This run uses the IHP SG13G2 PDK with a modified .lib file. The gates' delay, capacitance and power values were changed, so the results differ from those of the original IHP SG13G2. The other PDK files (.lef, .gds, wire RC) are unchanged.

### config.mk
export PLATFORM = ihp-sg13g2
export DESIGN_NAME = dram_fifo_wr_arb
export DESIGN_NICKNAME = d
export VERILOG_FILES = /design/src/rtl/dram_fifo_wr_arb.sv
export SDC_FILE = /design/constraint.sdc
export NUM_CORES = 1
export LEC_CHECK = 0
export BUFFER_PORTS_ARGS = -buffer_cell sg13g2_buf_2
export CAP_MARGIN = 20
export CORE_AREA = 20 20 337 277
export CTS_CLUSTER_SIZE = 8
export DETAILED_ROUTE_END_ITERATION = 12
export DIE_AREA = 0 0 357 297
export LIB_FILES = /design/modified/sg13g2_stdcell_typ_1p20V_25C.lib
export RECOVER_POWER = 100
export SYNTH_ARGS = -nofsm -noshare
export SYNTH_HDL_FRONTEND = slang
export SYNTH_SLANG_ARGS = --single-unit
### constraint.sdc
create_clock -name ifclk -period 1.3 [get_ports ifclk]
set_input_delay 0.065 -clock ifclk [delete_from_list [all_inputs] [get_ports ifclk]]
set_output_delay 0.065 -clock ifclk [all_outputs]
set_load 0.02 [all_outputs]
### src/rtl/dram_fifo_wr_arb.sv
// Round-robin write arbiter/packer: two 16-bit sources into the 128-bit DRAM FIFO port.
// Optional idle-timeout zero padding of partial entries when WR_ARB_PAD_TIMEOUT_EN is defined.
module dram_fifo_wr_arb #(
    parameter int unsigned BURST       = 16,
    parameter int unsigned PAD_TIMEOUT = 255
) (
    input  logic         ifclk,
    input  logic         reset,
    input  logic [15:0]  s0_data,
    input  logic         s0_valid,
    output logic         s0_ready,
    input  logic [15:0]  s1_data,
    input  logic         s1_valid,
    output logic         s1_ready,
    output logic [127:0] DI,
    output logic         WREN,
    input  logic         FULL,
    output logic [1:0]   grant,
    output logic [7:0]   pad_cnt
);

    if (BURST < 1 || BURST > 255) begin : g_burst_range
        $error("BURST out of range 1..255");
    end
    if (PAD_TIMEOUT < 1 || PAD_TIMEOUT > 255) begin : g_pad_range
        $error("PAD_TIMEOUT out of range 1..255");
    end

    localparam logic [7:0] BURST_LIM = 8'(BURST);

    typedef enum logic [1:0] {IDLE, G0, G1} state_t;

    state_t         state, state_nxt;
    logic           last;
    logic [111:0]   pack;
    logic [2:0]     pack_cnt;
    logic [7:0]     burst_cnt;
    logic           pend;
    logic [127:0]   di_q;

    logic           granted;
    logic           sel_valid;
    logic [15:0]    sel_data;
    logic           oth_valid;
    logic           blocked;
    logic           pad_active;
    logic           acc;
    logic           shift;
    logic [15:0]    shift_word;
    logic           complete;
    logic [2:0]     pack_cnt_nxt;
    logic [7:0]     burst_cnt_inc;
    logic           boundary;

    // Datapath decode for the currently granted source
    always_comb begin
        granted       = (state != IDLE);
        sel_valid     = 1'b0;
        sel_data      = '0;
        oth_valid     = 1'b0;
        if (state == G0) begin
            sel_valid = s0_valid;
            sel_data  = s0_data;
            oth_valid = s1_valid;
        end else if (state == G1) begin
            sel_valid = s1_valid;
            sel_data  = s1_data;
            oth_valid = s0_valid;
        end
        blocked       = pend & FULL & (pack_cnt == 3'd7);
        acc           = granted & sel_valid & ~blocked & ~pad_active;
        shift         = acc | (pad_active & ~blocked);
        shift_word    = acc ? sel_data : '0;
        complete      = shift & (pack_cnt == 3'd7);
        pack_cnt_nxt  = shift ? pack_cnt + 3'd1 : pack_cnt;
        burst_cnt_inc = (complete && burst_cnt != 8'hFF) ? burst_cnt + 8'd1 : burst_cnt;
        boundary      = granted & (pack_cnt_nxt == 3'd0);
    end

    always_ff @(posedge ifclk) begin
        if (reset) begin
            state <= IDLE;
            last  <= 1'b1;
        end else begin
            state <= state_nxt;
            if (state_nxt == G0 && state != G0) begin
                last <= 1'b0;
            end else if (state_nxt == G1 && state != G1) begin
                last <= 1'b1;
            end
        end
    end

    always_comb begin
        state_nxt = state;
        case (state)
            IDLE: begin
                if (s0_valid && s1_valid) begin
                    state_nxt = last ? G0 : G1;
                end else if (s0_valid) begin
                    state_nxt = G0;
                end else if (s1_valid) begin
                    state_nxt = G1;
                end
            end
            G0, G1: begin
                // Grant may only move at an entry boundary; burst switch takes priority
                if (boundary) begin
                    if (burst_cnt_inc >= BURST_LIM && oth_valid) begin
                        state_nxt = (state == G0) ? G1 : G0;
                    end else if (!sel_valid) begin
                        state_nxt = IDLE;
                    end
                end
            end
            default: state_nxt = IDLE;
        endcase
    end

    always_comb begin
        grant    = 2'b00;
        s0_ready = 1'b0;
        s1_ready = 1'b0;
        case (state)
            G0: begin
                grant    = 2'b01;
                s0_ready = ~blocked & ~pad_active;
            end
            G1: begin
                grant    = 2'b10;
                s1_ready = ~blocked & ~pad_active;
            end
            default: grant = 2'b00;
        endcase
        WREN = pend & ~FULL;
    end

    always_ff @(posedge ifclk) begin
        if (reset) begin
            pack      <= '0;
            pack_cnt  <= '0;
            burst_cnt <= '0;
            pend      <= 1'b0;
            di_q      <= '0;
        end else begin
            if (shift) begin
                pack <= {shift_word, pack[111:16]};
            end
            pack_cnt  <= pack_cnt_nxt;
            burst_cnt <= (state_nxt != state) ? '0 : burst_cnt_inc;
            if (complete) begin
                di_q <= {shift_word, pack};
            end
            // A completing entry keeps pend set even while the previous one drains
            pend <= complete | (pend & FULL);
        end
    end

    assign DI = di_q;

`ifdef WR_ARB_PAD_TIMEOUT_EN
    localparam logic [7:0] PAD_LIM = 8'(PAD_TIMEOUT);

    logic [7:0] idle_cnt;
    logic [7:0] pad_cnt_q;

    assign pad_active = granted & (pack_cnt != 3'd0) & (idle_cnt >= PAD_LIM);

    always_ff @(posedge ifclk) begin
        if (reset) begin
            idle_cnt  <= '0;
            pad_cnt_q <= '0;
        end else begin
            if (!granted || pack_cnt_nxt == 3'd0 || acc) begin
                idle_cnt <= '0;
            end else if (idle_cnt < PAD_LIM) begin
                idle_cnt <= idle_cnt + 8'd1;
            end
            if (complete && pad_active && pad_cnt_q != 8'hFF) begin
                pad_cnt_q <= pad_cnt_q + 8'd1;
            end
        end
    end

    assign pad_cnt = pad_cnt_q;
`else
    assign pad_active = 1'b0;
    assign pad_cnt    = '0;
`endif

endmodule

### ihp-sg13g2_excerpts/config.mk
# Excerpt of ihp-sg13g2/config.mk
# The design's config.mk overrides what is set with ?=.
export DONT_USE_CELLS += \
sg13g2_lgcp_1 \
sg13g2_sighold \
sg13g2_slgcp_1 \
sg13g2_dfrbp_2
export CORE_MARGIN ?= 17.5
export PLACE_DENSITY ?= 0.65
export MIN_ROUTING_LAYER    ?= Metal2
export MAX_ROUTING_LAYER    ?= Metal5
### ihp-sg13g2_excerpts/tech.lef
# Excerpt of ihp-sg13g2/lef/sg13g2_tech.lef
LAYER Metal1
  TYPE ROUTING ;
  DIRECTION HORIZONTAL ;
  PITCH 0.42 ;
  WIDTH 0.16 ;
END Metal1
LAYER Metal2
  TYPE ROUTING ;
  DIRECTION VERTICAL ;
  PITCH 0.48 ;
  WIDTH 0.20 ;
END Metal2
LAYER Metal3
  TYPE ROUTING ;
  DIRECTION HORIZONTAL ;
  PITCH 0.42 ;
  WIDTH 0.20 ;
END Metal3
LAYER Metal4
  TYPE ROUTING ;
  DIRECTION VERTICAL ;
  PITCH 0.48 ;
  WIDTH 0.20 ;
END Metal4
LAYER Metal5
  TYPE ROUTING ;
  DIRECTION HORIZONTAL ;
  PITCH 0.42 ;
  WIDTH 0.20 ;
END Metal5
# Excerpt of ihp-sg13g2/lef/sg13g2_stdcell.lef
SITE CoreSite
  CLASS CORE ;
  SIZE 0.48 BY 3.78 ;
END CoreSite
### ihp-sg13g2_excerpts/setRC.tcl
# Excerpt of ihp-sg13g2/setRC.tcl
# Resistance in kohm and capacitance in pF, per um of wire. Final timing uses extracted values instead.
set_layer_rc -layer Metal2 -resistance 2.53519E-03 -capacitance 1.69121E-04
set_layer_rc -layer Metal3 -resistance 1.54329E-03 -capacitance 1.82832E-04
set_layer_rc -layer Metal4 -resistance 6.31424E-04 -capacitance 1.66454E-04
set_layer_rc -layer Metal5 -resistance 6.84051E-04 -capacitance 8.57431E-05
set_wire_rc -signal -resistance 2.07259E-03 -capacitance 1.73072E-04
set_wire_rc -clock -resistance 2.48603E-03 -capacitance 1.44812E-04
### ihp-sg13g2_excerpts/modified/cells.lib
/* modified .lib (not the original values) */
/* An excerpt, not the whole library; the values are the modified ones that the flow read. Cells:
   for some kinds of gate, the type with the most total area after synthesis of the first run. Some
   cells of the worst setup path after synthesis of the first run are included. Delay tables are
   given for some arcs of that path, cut to the rows and columns near its slews and loads. Further
   tables are examples, with their first few index points only. Other cells, attributes and tables
   are omitted. */
/* /design/modified/sg13g2_stdcell_typ_1p20V_25C.lib (modified) */
library (sg13g2_stdcell_typ_1p20V_25C) {
  delay_model : table_lookup;
  capacitive_load_unit (1,pf);
  leakage_power_unit : "1pW";
  time_unit : "1ns";
  voltage_unit : "1V";
  nom_voltage : 1.2;
  power_lut_template (POWER_7x7ds1) {
    variable_1 : input_transition_time;
    variable_2 : total_output_net_capacitance;
  }
  lu_table_template (TIMING_DELAY_7x7ds1) {
    variable_1 : input_net_transition;
    variable_2 : total_output_net_capacitance;
  }
  power_lut_template (passive_POWER_7x1ds1) {
    variable_1 : input_transition_time;
  }
  cell (sg13g2_a21oi_1) {
    area : 9.072;
    cell_leakage_power : 66.3967;
    pin (Y) {
      direction : "output";
      function : "!((A1*A2)+B1)";
      timing () {
        related_pin : "A2";
        timing_sense : negative_unate;
        timing_type : combinational;
        cell_fall (TIMING_DELAY_7x7ds1) {
          index_1 ("0.0186, 0.0966");
          index_2 ("0.001, 0.0234, 0.039");
          values ( \
            "0.0323575, 0.1023, 0.149667", \
            "0.0536686, 0.129931, 0.177692" \
          );
        }
      }
      internal_power () {
        related_pin : "B1";
        rise_power (POWER_7x7ds1) {
          index_1 ("0.0186, 0.0966");
          index_2 ("0.001, 0.0234");
          values ( \
            "0.00143311, 0.00171904", \
            "0.00139512, 0.00156001" \
          );
        }
      }
    }
    pin (A1) {
      direction : "input";
      capacitance : 0.00271253;
    }
    pin (A2) {
      direction : "input";
      capacitance : 0.00274454;
    }
    pin (B1) {
      direction : "input";
      capacitance : 0.00259046;
    }
  }
  cell (sg13g2_and2_1) {
    area : 9.072;
    cell_leakage_power : 176.141;
    pin (X) {
      direction : "output";
      function : "(A*B)";
      timing () {
        related_pin : "B";
        timing_sense : positive_unate;
        timing_type : combinational;
        cell_fall (TIMING_DELAY_7x7ds1) {
          index_1 ("0.0186, 0.0966, 0.174");
          index_2 ("0.001, 0.0234, 0.039");
          values ( \
            "0.0608304, 0.116785, 0.151488", \
            "0.0963922, 0.153467, 0.188312", \
            "0.119653, 0.178062, 0.213026" \
          );
        }
      }
    }
    pin (A) {
      direction : "input";
      capacitance : 0.00284767;
    }
    pin (B) {
      direction : "input";
      capacitance : 0.00284045;
    }
  }
  cell (sg13g2_buf_4) {
    area : 14.5152;
    pin (X) {
      direction : "output";
      function : "A";
      timing () {
        related_pin : "A";
        timing_sense : positive_unate;
        timing_type : combinational;
        cell_fall (TIMING_DELAY_7x7ds1) {
          index_1 ("0.0186, 0.0966, 0.174");
          index_2 ("0.001, 0.0936, 0.156");
          values ( \
            "0.0761824, 0.154508, 0.197712", \
            "0.121811, 0.201367, 0.244762", \
            "0.15192, 0.234022, 0.277378" \
          );
        }
      }
    }
    pin (A) {
      direction : "input";
      capacitance : 0.00381321;
    }
  }
  cell (sg13g2_buf_8) {
    area : 23.5872;
    cell_leakage_power : 872.789;
    pin (X) {
      direction : "output";
      function : "A";
    }
    pin (A) {
      direction : "input";
      capacitance : 0.00882275;
    }
  }
  cell (sg13g2_dfrbpq_1) {
    area : 48.9888;
    cell_leakage_power : 393.097;
    pin (Q) {
      direction : "output";
      function : "IQ";
      timing () {
        related_pin : "CLK";
        timing_sense : non_unate;
        timing_type : rising_edge;
        cell_fall (TIMING_DELAY_7x7ds1) {
          index_1 ("0.0186, 0.0966");
          index_2 ("0.001, 0.0234");
          values ( \
            "0.174342, 0.236303", \
            "0.21684, 0.278944" \
          );
        }
      }
    }
    pin (CLK) {
      direction : "input";
      capacitance : 0.00243732;
      internal_power () {
        rise_power (passive_POWER_7x1ds1) {
          index_1 ("0.0186, 0.0966");
          values ( \
            "0.00994212, 0.00959445" \
          );
        }
      }
    }
    pin (D) {
      direction : "input";
      capacitance : 0.00124927;
    }
    pin (RESET_B) {
      direction : "input";
      capacitance : 0.00447626;
    }
    ff (IQ,IQN) {
      clear : "RESET_B'";
      clocked_on : "CLK";
      next_state : "D";
    }
  }
  cell (sg13g2_inv_1) {
    area : 5.4432;
    cell_leakage_power : 66.1534;
    pin (Y) {
      direction : "output";
      function : "!(A)";
      timing () {
        related_pin : "A";
        timing_sense : negative_unate;
        timing_type : combinational;
        cell_rise (TIMING_DELAY_7x7ds1) {
          index_1 ("0.0186, 0.0966");
          index_2 ("0.001, 0.0234, 0.039");
          values ( \
            "0.0148066, 0.0611258, 0.0922586", \
            "0.02868, 0.0917129, 0.124086" \
          );
        }
      }
    }
    pin (A) {
      direction : "input";
      capacitance : 0.00335492;
    }
  }
  cell (sg13g2_nand2_1) {
    area : 7.2576;
    cell_leakage_power : 69.8712;
    pin (Y) {
      direction : "output";
      function : "!(A*B)";
      timing () {
        related_pin : "B";
        timing_sense : negative_unate;
        timing_type : combinational;
        cell_rise (TIMING_DELAY_7x7ds1) {
          index_1 ("0.0186, 0.0966");
          index_2 ("0.001, 0.0234");
          values ( \
            "0.0198593, 0.0676777", \
            "0.0391775, 0.100105" \
          );
        }
      }
      internal_power () {
        related_pin : "B";
        rise_power (POWER_7x7ds1) {
          index_1 ("0.0186, 0.0966, 0.174");
          index_2 ("0.001, 0.0234, 0.039");
          values ( \
            "0.00101662, 0.00109351, 0.00108065", \
            "0.000937114, 0.00102257, 0.00102527", \
            "0.000997746, 0.000990427, 0.00100977" \
          );
        }
      }
    }
    pin (A) {
      direction : "input";
      capacitance : 0.00265506;
    }
    pin (B) {
      direction : "input";
      capacitance : 0.00273987;
    }
  }
  cell (sg13g2_nand3b_1) {
    area : 12.7008;
    pin (Y) {
      direction : "output";
      function : "!(!A_N*B*C)";
      timing () {
        related_pin : "A_N";
        timing_sense : positive_unate;
        timing_type : combinational;
        cell_fall (TIMING_DELAY_7x7ds1) {
          index_1 ("0.0186, 0.0966, 0.174");
          index_2 ("0.001, 0.0234");
          values ( \
            "0.0571111, 0.160543", \
            "0.0807817, 0.184228", \
            "0.095349, 0.19885" \
          );
        }
      }
    }
    pin (A_N) {
      direction : "input";
      capacitance : 0.00204476;
    }
    pin (B) {
      direction : "input";
      capacitance : 0.00273524;
    }
    pin (C) {
      direction : "input";
      capacitance : 0.00275065;
    }
  }
  cell (sg13g2_nor2_1) {
    area : 7.2576;
    cell_leakage_power : 58.0465;
    pin (Y) {
      direction : "output";
      function : "!(A+B)";
      timing () {
        related_pin : "A";
        timing_sense : negative_unate;
        timing_type : combinational;
        cell_rise (TIMING_DELAY_7x7ds1) {
          index_1 ("0.0186, 0.0966");
          index_2 ("0.001, 0.0234, 0.039");
          values ( \
            "0.0343973, 0.141792, 0.215411", \
            "0.0538007, 0.167313, 0.241179" \
          );
        }
      }
    }
    pin (A) {
      direction : "input";
      capacitance : 0.00331434;
    }
    pin (B) {
      direction : "input";
      capacitance : 0.00318178;
    }
  }
  cell (sg13g2_o21ai_1) {
    area : 9.072;
    cell_leakage_power : 77.2504;
    pin (Y) {
      direction : "output";
      function : "!((A1+A2)*B1)";
      timing () {
        related_pin : "A1";
        timing_sense : negative_unate;
        timing_type : combinational;
        cell_rise (TIMING_DELAY_7x7ds1) {
          index_1 ("0.0186, 0.0966, 0.174");
          index_2 ("0.001, 0.0234, 0.039");
          values ( \
            "0.0761993, 0.254935, 0.377322", \
            "0.108697, 0.291876, 0.414586", \
            "0.129828, 0.323492, 0.446651" \
          );
        }
      }
    }
    pin (A1) {
      direction : "input";
      capacitance : 0.00300068;
    }
    pin (A2) {
      direction : "input";
      capacitance : 0.00297313;
    }
    pin (B1) {
      direction : "input";
      capacitance : 0.00285657;
    }
  }
  cell (sg13g2_or3_1) {
    area : 12.7008;
    cell_leakage_power : 112.169;
    pin (X) {
      direction : "output";
      function : "(A+B+C)";
      timing () {
        related_pin : "C";
        timing_sense : positive_unate;
        timing_type : combinational;
        cell_fall (TIMING_DELAY_7x7ds1) {
          index_1 ("0.0186, 0.0966");
          index_2 ("0.001, 0.0234");
          values ( \
            "0.120525, 0.200475", \
            "0.151196, 0.231843" \
          );
        }
      }
    }
    pin (A) {
      direction : "input";
      capacitance : 0.00241263;
    }
    pin (B) {
      direction : "input";
      capacitance : 0.0023507;
    }
    pin (C) {
      direction : "input";
      capacitance : 0.00223486;
    }
  }
  cell (sg13g2_tiehi) {
    area : 7.2576;
    cell_leakage_power : 34.259;
    pin (L_HI) {
      direction : "output";
      function : "1";
    }
  }
  cell (sg13g2_xor2_1) {
    area : 14.5152;
    cell_leakage_power : 155.246;
    pin (X) {
      direction : "output";
      function : "(A^B)";
      timing () {
        related_pin : "A";
        timing_sense : non_unate;
        timing_type : combinational;
        cell_rise (TIMING_DELAY_7x7ds1) {
          index_1 ("0.0186, 0.0966");
          index_2 ("0.001, 0.0234, 0.039");
          values ( \
            "0.0411083, 0.133467, 0.196723", \
            "0.0611377, 0.156637, 0.220099" \
          );
        }
      }
    }
    pin (A) {
      direction : "input";
      capacitance : 0.00494093;
    }
    pin (B) {
      direction : "input";
      capacitance : 0.00441662;
    }
  }
}
# results with the modified .lib
The excerpt's cells in the synthesized netlist of the first run

Instances and area:

| library cell                  | number | area (µm²) |
|---|---|---|
| dfrbpq_1                      | 255    | 12492.1 |
| nand2_1                       | 438    | 3178.8 |
| a21oi_1                       | 216    | 1959.6 |
| buf_8                         | 32     | 754.8 |
| nor2_1                        | 47     | 341.1 |
| o21ai_1                       | 23     | 208.7 |
| and2_1                        | 21     | 190.5 |
| buf_4                         | 4      | 58.1 |
| xor2_1                        | 4      | 58.1 |
| nand3b_1                      | 3      | 38.1 |
| or3_1                         | 2      | 25.4 |
| inv_1                         | 3      | 16.3 |
| tiehi                         | 1      | 7.3 |
| types not in the excerpt (19) | 141    | 1354.7 |
| all cells                     | 1190   | 20683.5 |

Cell delays on the worst setup path before layout of the first run

No wires, ideal clock.

Kind: flip-flop to flip-flop
Clock arrival at the launching flip-flop: 0.0000 ns

Arc by arc:

| library cell | pins     | edges        | input transition (ns) | load (pF) | cell delay (ns) |
|---|---|---|---|---|---|
| dfrbpq_1     | CLK to Q | rise to fall | 0.0000                | 0.0087    | 0.1854 |
| buf_8        | A to X   | fall to fall | 0.0412                | 0.0242    | 0.1001 |
| nand3b_1     | A_N to Y | fall to fall | 0.0310                | 0.0108    | 0.1064 |
| and2_1       | B to X   | fall to fall | 0.0866                | 0.0100    | 0.1148 |
| or3_1        | C to X   | fall to fall | 0.0424                | 0.0036    | 0.1394 |
| buf_4        | A to X   | fall to fall | 0.0389                | 0.0279    | 0.1109 |
| buf_16       | A to X   | fall to fall | 0.0446                | 0.0686    | 0.1068 |
| buf_8        | A to X   | fall to fall | 0.0360                | 0.0263    | 0.0979 |
| nand2_1      | B to Y   | fall to rise | 0.0317                | 0.0028    | 0.0271 |
| a21oi_1      | A2 to Y  | rise to fall | 0.0270                | 0.0013    | 0.0355 |

Arrival: 1.0242 ns
Required time: 1.1614 ns
Setup slack: 0.1372 ns

# results with the modified .lib
==> results.rst, run 1 <==
.. list-table::
   :header-rows: 1

   * - Metric
     - Value
   * - Period Utilization, post-route
     - 102%
   * - Max-fanout violation count
     - 0
   * - Maximum number of pins on one net before global-route repair
     - 9
   * - Worst ir drop on vdd
     - 0.0119 V
   * - Area of the core
     - 80200 um^2
   * - Well tap count
     - 0
   * - Initial antenna violation count
     - 0
   * - Total global-route track usage
     - 5.76%
   * - Result of the run
     - complete, but fails checks
   * - Final critical path time including I/O delays and setup
     - 1330 ps
   * - CTS H-tree depth
     - 3
   * - Clock buffer count from CTS
     - 41
   * - Total area of multi-input combinational cells
     - 7520 um^2
   * - First-pass detailed-route iteration total
     - 4
   * - Number of vias per cell after detailed routing
     - 5.20
   * - Violated checks
     - setup timing
   * - Tightest slew margin relative to the limit
     - 88.8%
   * - Worst Hold Class
     - in -> reg
   * - Clock Pin Slew Worst Setup and Hold Paths
     - 30 ps
   * - Number of sinks on the clock net
     - 255
   * - Clock tree from TritonCTS
     - built
   * - Post-Syn Instances
     - 1190
   * - Top achievable clock speed
     - 751 MHz
   * - Total congestion overflow after global routing
     - 0
   * - Fraction of synthesized cell area in xor and xnor cells
     - 0.421%
   * - Vertical die dimension
     - 297 um
   * - Wirelength, routed
     - 48.2 mm
   * - Critical Path RT
     - 1510 ps
   * - Final count of pins violating max slew
     - 0
   * - Final ANT Viol Nets
     - 0
   * - Synth unique cells
     - 32
   * - Synthesis Warnings
     - 1
   * - Width of the die
     - 357 um
   * - Total cell area at the placement stage
     - 24500 um^2
   * - Crit Reg-Reg Endpoint
     - burst_cnt[6]$_SDFF_PP0_
   * - Fraction of final layout cells with drive strength greater than 1
     - 20.0%
   * - Starting Density
     - 25.8%
   * - Final setup TNS
     - -207 ps
   * - Endpoint kind of the worst setup timing path
     - flop
   * - Post-detailed-placement half-perimeter wirelength
     - 37.1 mm
   * - Type of the worst setup path
     - reg -> reg
   * - R2R Setup Slk
     - -30 ps
   * - Ordered list of cells on the worst path
     - nand3b_1 -> a221oi_1 -> buf_2 -> a21oi_2 -> o21ai_1 -> buf_8 -> nor2_2
   * - NumNets Final
     - 1806
   * - Dominant combinational cell family by area after synthesis
     - simple AND/OR/NAND/NOR gates
   * - Register cell area after layout
     - 12500 um^2
   * - Final clock skew
     - 9.89 ps
   * - Min-Delay Path Depth
     - 5
   * - Setup repair after global routing missed its margin
     - yes
   * - Cell chosen for the clock root
     - buf_16
   * - Min-delay src
     - s0_data[11]
   * - Leakage power
     - 2.14 uW
   * - Cell row count
     - 67
   * - Final Hold Violating Endpoints
     - 0
   * - Number of vias after detailed routing
     - 9188
   * - DRC
     - 0
   * - Initial detailed-routing violation count
     - 394
   * - Post-Syn Area
     - 20700 um^2
   * - Peak fanout along the critical path
     - 8
   * - Sequential area share after synthesis
     - 60.4%
   * - Routability-driven placement congestion ratio
     - 0.525
   * - Compound-Gate Fraction of Synth Area
     - 11.8%
   * - R2R Path Start
     - state[1]$_SDFF_PP0_
   * - Critical path's largest stage delay
     - 220 ps
   * - Multiplexer share of the synthesized area
     - 0%
   * - Max-cap check violation count
     - 0
   * - Global-route wire length before repair
     - 70.5 mm
   * - Maximum buffer depth of the clock tree
     - 3
   * - Worst-Skew Late Latency
     - 340 ps
   * - Crit path launch type
     - flop
   * - I/O pins
     - 178
   * - Layout overhead on the synthesized area
     - 37.2%
   * - Routed wire length per instance
     - 27.3 um
   * - Top cells by area, synth
     - dfrbpq_1 (60%), nand2_1 (15%), a21oi_1 (9.5%), buf_8 (3.6%), nor2_1 (1.6%)
   * - Area of all placed cells without fillers
     - 28400 um^2
   * - Antenna diode count
     - 0
   * - Final design utilization
     - 35.4%
   * - Via count of the first global-routing pass
     - 9786
   * - Depth of the worst register-to-register path
     - 7
   * - Number of buffers added on ports
     - 169
   * - Basic-gate share of the synthesized area counting and, or, nand and nor cells
     - 20.5%
   * - Endpoint with the worst hold slack
     - DI[123]$_SDFFE_PP0P_
   * - Die Outline Area
     - 106000 um^2
   * - Smallest setup slack after layout
     - -31.8 ps
   * - Crit path max-delay cell type
     - dfrbpq_2
   * - Least-Margin Pin Slew
     - 281 ps
   * - Cell Pwr Density
     - 577 nW/um^2
   * - Fill cell count
     - 5166
   * - Dominant cell type by area after synthesis
     - dfrbpq_1
   * - Synthesis-stage register bit count
     - 255
   * - Mapped Avg Cell Area
     - 17.4 um^2
   * - Setup-failing EPs final
     - 8
   * - PnR Total Power
     - 16400 uW
   * - Top-area cell type share of the netlist area
     - 60.4%
   * - Data arrival at the endpoint of the critical path
     - 1540 ps
   * - Worst hold slack
     - 38.5 ps
## metrics by stage
| stage | instances | worst slack, ps |
|---|---|---|
| CTS | 1762 | -20.6 |
| finish | 1768 | -31.8 |
| global route | 1768 | -80.8 |
| floorplan | 1451 | 137 |
| global placement | 1688 | -82.8 |
| detailed placement | 1692 | -311 |
## cells by family after synthesis
| group | count (synthesis) |
|---|---|
| compound gates | 262 |
| xor+xnor | 6 |
| buf+inv | 107 |
| flops | 255 |
| other cells | 2 |
| simple gates | 558 |
## worst max-delay path: cells and delay by family (launching register included)
kind / cells / cell delay (ps)
AOI/OAI and AO/OA: 3 / 440
buffers and inverters: 2 / 380
DFF: 1 / 220
and+or+nand+nor: 2 / 160
## sequential cells by signal, indices dropped and copies added, names as in the netlist
register and cells:
last 1, pack 112, burst_cnt 8, state 2
pend 1, DI 128, pack_cnt 3
## power breakdown
part           total [uW]  switching, uW  internal, uW
combinational         783            486           297
sequential           9690           47.7          9640
clock                5900           2320          3580
total               16400           2850         13500
## placed cells by master, fill, tap and decap left out, types with 13 or more instances in the layout
cell / n
buf_16: 63
dlygate4sd3_1: 23
buf_4: 13
buf_8: 34
nand2_2: 81
buf_1: 219
a21oi_1: 141
nand2_1: 357
tiehi: 255
and2_1: 20
nor3_1: 18
a21oi_2: 76
dfrbpq_1: 251
nor2_1: 40
buf_2: 69
a22oi_1: 18
o21ai_1: 23
## cells in the mapped netlist
| cell | number |
|---|---|
| nand3_1 | 4 |
| buf_8 | 32 |
| xor2_1 | 4 |
| nand2_1 | 438 |
| nor2_1 | 47 |
| o21ai_1 | 23 |
| tiehi | 1 |
| nand3b_1 | 3 |
| buf_1 | 37 |
| or3_1 | 2 |
| nor2b_1 | 8 |
| and4_1 | 3 |
| nor3_1 | 20 |
| buf_4 | 4 |
| or2_1 | 2 |
| inv_1 | 3 |
| xnor2_1 | 2 |
| dfrbpq_1 | 255 |
| tielo | 1 |
| nand4_1 | 2 |
| a21oi_1 | 216 |
| and3_1 | 3 |
| buf_16 | 1 |
| a21o_1 | 1 |
| a22oi_1 | 18 |
| a21oi_2 | 1 |
| buf_2 | 30 |
| or4_1 | 1 |
| and2_1 | 21 |
| nand2b_1 | 2 |
| a221oi_1 | 3 |
| nor4_1 | 2 |
## worst max path at each step
stage | start | endpoint | cells after the start
5_1_grt | state[1]$_SDFF_PP0_ | burst_cnt[2]$_SDFF_PP0_ | 7
3_3_place_gp | pack_cnt[0]$_SDFF_PP0_ | pack[35]$_SDFFE_PP0P_ | 7
2_1_floorplan | state[1]$_SDFF_PP0_ | DI[100]$_SDFFE_PP0P_ | 9
3_5_place_dp | state[0]$_SDFF_PP0_ | DI[85]$_SDFFE_PP0P_ | 8
4_1_cts | state[1]$_SDFF_PP0_ | grant[1] | 5
6_report | state[1]$_SDFF_PP0_ | burst_cnt[6]$_SDFF_PP0_ | 7
## layer usage
metal | global-route usage [%] | routed length, um | share of wire (%)
Metal2 | 13.7 | 25900 | 54
Metal3 | 9.69 | 21700 | 45
Metal4 | 0 | 611 | 1.3
Metal5 | 0 | 7 | 0.015
## cell type report
type | instances | area share (%)
multi-input combinational | 826 | 26.5
inverter | 3 | 0.0575
timing repair buffer | 379 | 16.1
sequential | 255 | 44.0
tie | 263 | 6.73
clock buffer | 42 | 6.58
## what timing repair did
| item | in CTS | in global routing |
|---|---|---|
| endpoints found under the hold margin | 18 | 0 |
| setup buffers | 5 | 9 |
| setup endpoints to repair | 160 | 215 |
| hold buffers | 23 | 0 |
| pin swaps | 3 | 97 |
| resized for setup | 35 | 269 |
(Power assumes the default switching activity.)
==> run 2, diff against run 1 <==
- CORE_AREA: 20 20 337 277 -> 20 20 343 282
- DIE_AREA: 0 0 357 297 -> 0 0 363 302
- TNS_END_PERCENT: not set -> 50
# results with the modified .lib
==> run 2 against run 1 <==
The run still ends with setup timing unresolved. Flip-flop and latch count did not move. Routed wire length fell by 4.1%. Worst setup slack improved by 20 ps. Core utilization fell by 2.4 points. Total power fell by 0.16%. Hold slack improved by 6.1 ps. Clock skew fell by 4.7 ps. Critical path depth rose by 1. Non-clock buffer count rose by 4. Critical endpoint is now burst_cnt[0]$_SDFF_PP0_.
==> results.rst, run 2 (synthesis gave the netlist of run 1 again) <==
.. list-table::
   :header-rows: 1

   * - Metric
     - Value
   * - First-pass detailed-route iteration total
     - 6 (was 4)
   * - Clock tree from TritonCTS
     - built (unchanged)
   * - Global-route wire length before repair
     - 69.4 mm (was 70.5 mm)
   * - Final critical path time including I/O delays and setup
     - 1310 ps (was 1330 ps)
   * - Max-fanout violation count
     - 0 (unchanged)
   * - Critical path's largest stage delay
     - 220 ps (about the same)
   * - Tightest slew margin relative to the limit
     - 92.4% (was 88.8%)
   * - Final ANT Viol Nets
     - 0 (unchanged)
   * - Top achievable clock speed
     - 762 MHz (was 751 MHz)
   * - Final clock skew
     - 5.24 ps (was 9.89 ps)
   * - Max-cap check violation count
     - 0 (unchanged)
   * - Die Outline Area
     - 110000 um^2 (was 106000 um^2)
   * - Routability-driven placement congestion ratio
     - 0.517 (was 0.525)
   * - Leakage power
     - 2.27 uW (was 2.14 uW)
   * - DRC
     - 0 (unchanged)
   * - Switching part of the total
     - 17.3% (was 17.4%)
   * - Number of sinks on the clock net
     - 255 (unchanged)
   * - Final count of pins violating max slew
     - 0 (unchanged)
   * - Cell chosen for the clock root
     - buf_16 (unchanged)
   * - Cell Pwr Density
     - 599 nW/um^2 (was 577 nW/um^2)
   * - Cell row count
     - 68 (was 67)
   * - Number of vias per cell after detailed routing
     - 5.18 (was 5.20)
   * - Total cell area at the placement stage
     - 24700 um^2 (was 24500 um^2)
   * - Fraction of final layout cells with drive strength greater than 1
     - 11.3% (was 20.0%)
   * - Total congestion overflow after global routing
     - 0 (unchanged)
   * - NumNets Final
     - 1810 (was 1806)
   * - Critical Path RT
     - 1510 ps (about the same)
   * - Initial detailed-routing violation count
     - 445 (was 394)
   * - I/O pins
     - 178 (unchanged)
   * - Power spent charging and discharging nets
     - 2820 uW (was 2850 uW)
   * - Worst Hold Class
     - in -> reg (unchanged)
   * - Crit path launch type
     - flop (unchanged)
   * - Internal Pwr Total
     - 13500 uW (about the same)
   * - Wirelength, routed
     - 46.2 mm (was 48.2 mm)
   * - Result of the run
     - complete, but fails checks (unchanged)
   * - Leading cell type in the layout, fill and taps excluded
     - nand2_1 (unchanged)
   * - Commonest non-fill, non-tap cells in the layout
     - nand2_1 (435), tiehi (255), dfrbpq_1 (254) (was nand2_1 (357), tiehi (255), dfrbpq_1 (251))
   * - Total global-route track usage
     - 5.50% (was 5.76%)
   * - Crit path max-delay cell type
     - dfrbpq_2 (unchanged)
   * - Routed wire length per instance
     - 26.1 um (was 27.3 um)
   * - Worst ir drop on vdd
     - 0.0159 V (was 0.0119 V)
   * - Sequential Power Share
     - 59.2% (about the same)
   * - Least-Margin Pin Slew
     - 192 ps (was 281 ps)
   * - Smallest setup slack after layout
     - -12.0 ps (was -31.8 ps)
   * - Setup-failing EPs final
     - 6 (was 8)
   * - Combinational group share of total power
     - 4.7% (was 4.8%)
   * - Most frequent cell on the critical path
     - buf_8
   * - Data arrival at the endpoint of the critical path
     - 1520 ps (was 1540 ps)
   * - Area of all placed cells without fillers
     - 27300 um^2 (was 28400 um^2)
   * - Starting Density
     - 24.9% (was 25.8%)
   * - Type of the worst setup path
     - reg -> reg (unchanged)
   * - Peak fanout along the critical path
     - 8 (unchanged)
   * - Final design utilization
     - 32.9% (was 35.4%)
   * - Maximum number of pins on one net before global-route repair
     - 9 (unchanged)
   * - Setup repair after global routing missed its margin
     - yes (unchanged)
   * - Ordered list of cells on the worst path
     - nand3b_1 -> a221oi_1 -> buf_8 -> buf_16 -> a21oi_2 -> o21ai_1 -> buf_8 -> nor3_1 (was nand3b_1 -> a221oi_1 -> buf_2 -> a21oi_2 -> o21ai_1 -> buf_8 -> nor2_2)
   * - Endpoint kind of the worst setup timing path
     - flop (unchanged)
   * - Period Utilization, post-route
     - 101% (was 102%)
   * - Width of the die
     - 363 um (was 357 um)
   * - Initial antenna violation count
     - 0 (unchanged)
   * - Worst hold slack
     - 44.6 ps (was 38.5 ps)
   * - Layout overhead on the synthesized area
     - 32.0% (was 37.2%)
   * - Flip-flop count of the largest register, all copies and words added
     - 128 (unchanged)
   * - Via count of the first global-routing pass
     - 9642 (was 9786)
   * - Violated checks
     - setup timing (unchanged)
   * - Number of vias after detailed routing
     - 9175 (was 9188)
   * - Clock buffer count from CTS
     - 41 (unchanged)
   * - Number of buffers added on ports
     - 169 (unchanged)
   * - Maximum buffer depth of the clock tree
     - 3 (unchanged)
   * - Relative contribution of the clock network to total power
     - 36.1% (was 36.0%)
   * - Well tap count
     - 0 (unchanged)
   * - Worst-Skew Late Latency
     - 330 ps (was 340 ps)
   * - CTS H-tree depth
     - 3 (unchanged)
   * - Final Hold Violating Endpoints
     - 0 (unchanged)
   * - Vertical die dimension
     - 302 um (was 297 um)
   * - Post-detailed-placement half-perimeter wirelength
     - 37.1 mm (about the same)
   * - Fill cell count
     - 5422 (was 5166)
   * - Area of the core
     - 82900 um^2 (was 80200 um^2)
   * - Clock Pin Slew Worst Setup and Hold Paths
     - 30 ps (about the same)
   * - Worst setup timing slack at the placement stage
     - -143 ps (was -311 ps)
   * - Antenna diode count
     - 0 (unchanged)
[run 2: cell types whose count changed in the layout (fill, tap and decap cells not counted), sizes merged]
cell         previous run  this run
buf                   398       407
dlygate4sd3            23        18
[run 2: worst max-delay path: cells and delay by family (launching register included)]
family / cells / cell delay, ps
AO/OA/AOI/OAI: 3 / 390
AND/OR/NAND/NOR: 2 / 150
buffers and inverters: 3 / 430
flip-flops: 1 / 220
[run 2: layout make-up]
type / instances / area, um^2 / area share (%)
sequential: 255 / 12500 / 45.7
multi-input combinational: 826 / 6810 / 25.0
timing repair buffer: 383 / 4210 / 15.4
tie: 263 / 1910 / 6.99
clock buffer: 42 / 1870 / 6.84
inverter: 3 / 16.3 / 0.0598
[run 2: path summary, 6_finish.rpt]
check | from | end | slack, ps | depth (start not counted)
worst max register to register | state[1]$_SDFF_PP0_ | burst_cnt[0]$_SDFF_PP0_ | -10 | 8
worst min register to register | DI[32]$_SDFFE_PP0P_ | DI[32]$_SDFFE_PP0P_ | 290 | 2
worst min-delay path | s0_data[12] | DI[124]$_SDFFE_PP0P_ | 40 | 5
worst max-delay path | state[1]$_SDFF_PP0_ | burst_cnt[0]$_SDFF_PP0_ | -10 | 8
[run 2: through the flow]
stage          total power, uW  setup TNS [ps]  instances
2_1_floorplan            10200               0       1451
3_3_place_gp             10400               0       1698
3_5_place_dp             10400           -1120       1699
4_1_cts                  16400               0       1764
5_1_grt                  16900           -1940       1772
6_report                 16300           -27.7       1772
[run 2: power groups by stage]
stage	registers (uW)	clock network, uW	logic, uW
global route	9680	6320	862
CTS	9680	6020	669
finish	9680	5900	767
global placement	9770	0	616
detailed placement	9770	0	629
floorplan	9750	0	417
[run 2: timing repair]
action                                  4_1_cts  5_1_grt
hold buffers                                 18        0
hold endpoints to repair                     20        0
setup buffers                                 5        9
gates resized for setup                      12       66
endpoints found under the setup margin       26      173
pin swaps                                     1       12
[run 2: metal layers]
metal	vias to the layer above	wire length [um]	global-route usage [%]	share of wire [%]
Metal1	5013	-	-	-
Metal2	4053	26600	14.3	57
Metal3	109	19000	8.36	41
Metal4	0	626	0	1.4
Metal5	-	0	0	0
==> run 3, diff against run 2 <==
- CORE_AREA: 20 20 343 282 -> 20 20 249 206
- DIE_AREA: 0 0 363 302 -> 0 0 269 226
- PLACE_DENSITY: not set -> 0.73
# results with the modified .lib
==> run 3 against run 2 <==
The run still ends with setup timing unresolved. Flip-flop and latch count is the same. Clock skew grew 1.7 ps. Register-to-register slack lost 40 ps. Via count grew 1.9%. Sequential power is essentially flat. Final cell count shrank 1.0%. Count of clock-buffer cells in the layout is the same. Sequential share of layout area shrank 0.55 points. Die area shrank 45%. Core utilization grew 34 points. Clock power shrank 9.8%.
==> results.rst, run 3 (synthesis gave the netlist of run 1 again) <==
.. list-table::
   :header-rows: 1

   * - Metric
     - Value
   * - Worst Hold Class
     - in -> reg (unchanged)
   * - Violated checks
     - setup timing (unchanged)
   * - Die Outline Area
     - 60800 um^2 (was 110000 um^2)
   * - Flip-flop count of the largest register, all copies and words added
     - 128 (unchanged)
   * - Period Utilization, post-route
     - 104% (was 101%)
   * - NumNets Final
     - 1792 (was 1810)
   * - Clock tree from TritonCTS
     - built (unchanged)
   * - Fill cell count
     - 2001 (was 5422)
   * - First-pass detailed-route iteration total
     - 5 (was 6)
   * - Well tap count
     - 0 (unchanged)
   * - Starting Density
     - 49.9% (was 24.9%)
   * - Final design utilization
     - 66.7% (was 32.9%)
   * - Fraction of final layout cells with drive strength greater than 1
     - 15.7% (was 11.3%)
   * - Least-Margin Pin Slew
     - 284 ps (was 192 ps)
   * - Cell row count
     - 48 (was 68)
   * - Sequential Power Share
     - 61.4% (was 59.2%)
   * - Antenna diode count
     - 0 (unchanged)
   * - Number of sinks on the clock net
     - 255 (unchanged)
   * - Layout overhead on the synthesized area
     - 33.7% (was 32.0%)
   * - Total area of multi-input combinational cells
     - 7100 um^2 (was 6810 um^2)
   * - Via count of the first global-routing pass
     - 9508 (was 9642)
   * - CTS H-tree depth
     - 3 (unchanged)
   * - Worst-Skew Late Latency
     - 370 ps (was 330 ps)
   * - Initial antenna violation count
     - 0 (unchanged)
   * - Cell chosen for the clock root
     - buf_8 (was buf_16)
   * - Wirelength, routed
     - 44.7 mm (was 46.2 mm)
   * - Area of the core
     - 41500 um^2 (was 82900 um^2)
   * - Post-detailed-placement half-perimeter wirelength
     - 34.2 mm (was 37.1 mm)
   * - Final Hold Violating Endpoints
     - 0 (unchanged)
   * - Final critical path time including I/O delays and setup
     - 1350 ps (was 1310 ps)
   * - Leakage power
     - 0.756 uW (was 2.27 uW)
   * - Final clock skew
     - 6.89 ps (was 5.24 ps)
   * - Total global-route track usage
     - 9.22% (was 5.50%)
   * - Clock Pin Slew Worst Setup and Hold Paths
     - 30 ps (about the same)
   * - DRC
     - 0 (unchanged)
   * - Clock buffer count from CTS
     - 41 (unchanged)
   * - Max-fanout violation count
     - 0 (unchanged)
   * - Combinational group share of total power
     - 4.9% (was 4.7%)
   * - Setup repair after global routing missed its margin
     - yes (unchanged)
   * - Power spent charging and discharging nets
     - 2670 uW (was 2820 uW)
   * - Vertical die dimension
     - 226 um (was 302 um)
   * - Result of the run
     - complete, but fails checks (unchanged)
   * - Number of vias after detailed routing
     - 9351 (was 9175)
   * - Worst ir drop on vdd
     - 0.0161 V (was 0.0159 V)
   * - Initial detailed-routing violation count
     - 470 (was 445)
   * - Switching part of the total
     - 16.9% (was 17.3%)
   * - Final count of pins violating max slew
     - 0 (unchanged)
   * - Maximum buffer depth of the clock tree
     - 3 (unchanged)
   * - Smallest setup slack after layout
     - -49.7 ps (was -12.0 ps)
   * - Worst hold slack
     - 25.2 ps (was 44.6 ps)
   * - Total congestion overflow after global routing
     - 0 (unchanged)
   * - Top achievable clock speed
     - 741 MHz (was 762 MHz)
   * - Max-cap check violation count
     - 0 (unchanged)
   * - Width of the die
     - 269 um (was 363 um)
   * - Final ANT Viol Nets
     - 0 (unchanged)
   * - Tightest slew margin relative to the limit
     - 88.7% (was 92.4%)
   * - Crit path launch type
     - flop (unchanged)
   * - I/O pins
     - 178 (unchanged)
   * - Number of buffers added on ports
     - 169 (unchanged)
   * - Routed wire length per instance
     - 25.5 um (was 26.1 um)
   * - Type of the worst setup path
     - reg -> reg (unchanged)
   * - Routability-driven placement congestion ratio
     - 0.604 (was 0.517)
   * - Data arrival at the endpoint of the critical path
     - 1600 ps (was 1520 ps)
   * - Number of vias per cell after detailed routing
     - 5.33 (was 5.18)
   * - Endpoint kind of the worst setup timing path
     - flop (unchanged)
   * - Critical path's largest stage delay
     - 220 ps (about the same)
   * - Cell Pwr Density
     - 571 nW/um^2 (was 599 nW/um^2)
   * - Ordered list of cells on the worst path
     - nand3b_1 -> a221oi_1 -> buf_2 -> buf_8 -> a21oi_2 -> o21ai_1 -> buf_8 -> nor3_2 (was nand3b_1 -> a221oi_1 -> buf_8 -> buf_16 -> a21oi_2 -> o21ai_1 -> buf_8 -> nor3_1)
   * - Peak fanout along the critical path
     - 8 (unchanged)
   * - Critical Path RT
     - 1550 ps (was 1510 ps)
   * - Crit path max-delay cell type
     - dfrbpq_2 (unchanged)
   * - Leading cell type in the layout, fill and taps excluded
     - nand2_1 (unchanged)
   * - Relative contribution of the clock network to total power
     - 33.7% (was 36.1%)
   * - Most frequent cell on the critical path
     - buf_8 (unchanged)
   * - R2R Setup Slk
     - -50 ps (was -10 ps)
   * - Maximum number of pins on one net before global-route repair
     - 9 (unchanged)
   * - Global-route wire length before repair
     - 66.1 mm (was 69.4 mm)
   * - Internal Pwr Total
     - 13100 uW (was 13500 uW)
   * - Commonest non-fill, non-tap cells in the layout
     - nand2_1 (403), tiehi (255), dfrbpq_1 (253) (was nand2_1 (435), tiehi (255), dfrbpq_1 (254))
   * - Setup-failing EPs final
     - 45 (was 6)
   * - Register cell area after layout
     - 12500 um^2 (about the same)
==> run 3: changes by cell type in the layout (fill, tap and decap cells not counted), sizes merged <==
cell and delta:
dlygate4sd3 -10, buf -8
==> run 3: path summary, 6_finish.rpt <==
kind | from | endpoint | cells past startpoint
worst max-delay path | state[1]$_SDFF_PP0_ | burst_cnt[0]$_SDFF_PP0_ | 8
worst min-delay path | s1_data[14] | DI[126]$_SDFFE_PP0P_ | 5
worst max register to register | state[1]$_SDFF_PP0_ | burst_cnt[0]$_SDFF_PP0_ | 8
worst min register to register | DI[19]$_SDFFE_PP0P_ | DI[19]$_SDFFE_PP0P_ | 2
==> run 3: through the flow <==
stage / TNS, ps / total power, uW / instance area (um^2) / instances / setup WS (ps)
6_report: -931 / 15800 / 27700 / 1754 / -49.7
4_1_cts: -39.7 / 15700 / 26500 / 1749 / -20.4
3_3_place_gp: -11.8 / 10400 / 24300 / 1681 / -5.30
5_1_grt: -7180 / 16200 / 27700 / 1754 / -111
3_5_place_dp: -4340 / 10400 / 24400 / 1688 / -150
2_1_floorplan: 0 / 10200 / 22600 / 1451 / 137
==> run 3: power by group through the flow <==
stage          Sequential [uW]  Clock, uW  Combinational (uW)
6_report                  9680       5320                 779
5_1_grt                   9680       5650                 854
4_1_cts                   9680       5370                 652
3_5_place_dp              9770          0                 607
3_3_place_gp              9770          0                 590
2_1_floorplan             9750          0                 417
==> run 3: final cells by class <==
cell class / instances / area share, %
Sequential cell: 255 / 45.2
Inverter: 3 / 0.0591
Tie cell: 263 / 6.90
Timing Repair Buffer: 365 / 16.1
Multi-Input combinational cell: 826 / 25.7
Clock buffer: 42 / 6.05
==> run 3: timing repair <==
item	in CTS	in global routing
resized for setup	36	200
pin swaps	4	22
setup buffers	11	6
hold endpoints to repair	7	0
hold buffers	8	0
endpoints found under the setup margin	103	234
==> run 3: critical path: cells and delay by family (launching register included) <==
| kind | cells | cell delay (ps) |
|---|---|---|
| flip-flops | 1 | 220 |
| AND/OR/NAND/NOR | 2 | 180 |
| AO/OA/AOI/OAI | 3 | 400 |
| buffers and inverters | 3 | 430 |
==> run 3: layer usage <==
metal   share of wire, %  wire, um  up-vias  track usage, %
Metal3                45     19900      187            15.1
Metal2                54     23900     4197            22.5
Metal1                 -         -     4967               -
Metal5                 0         0        -               0
Metal4               1.8       826        0          0.0355
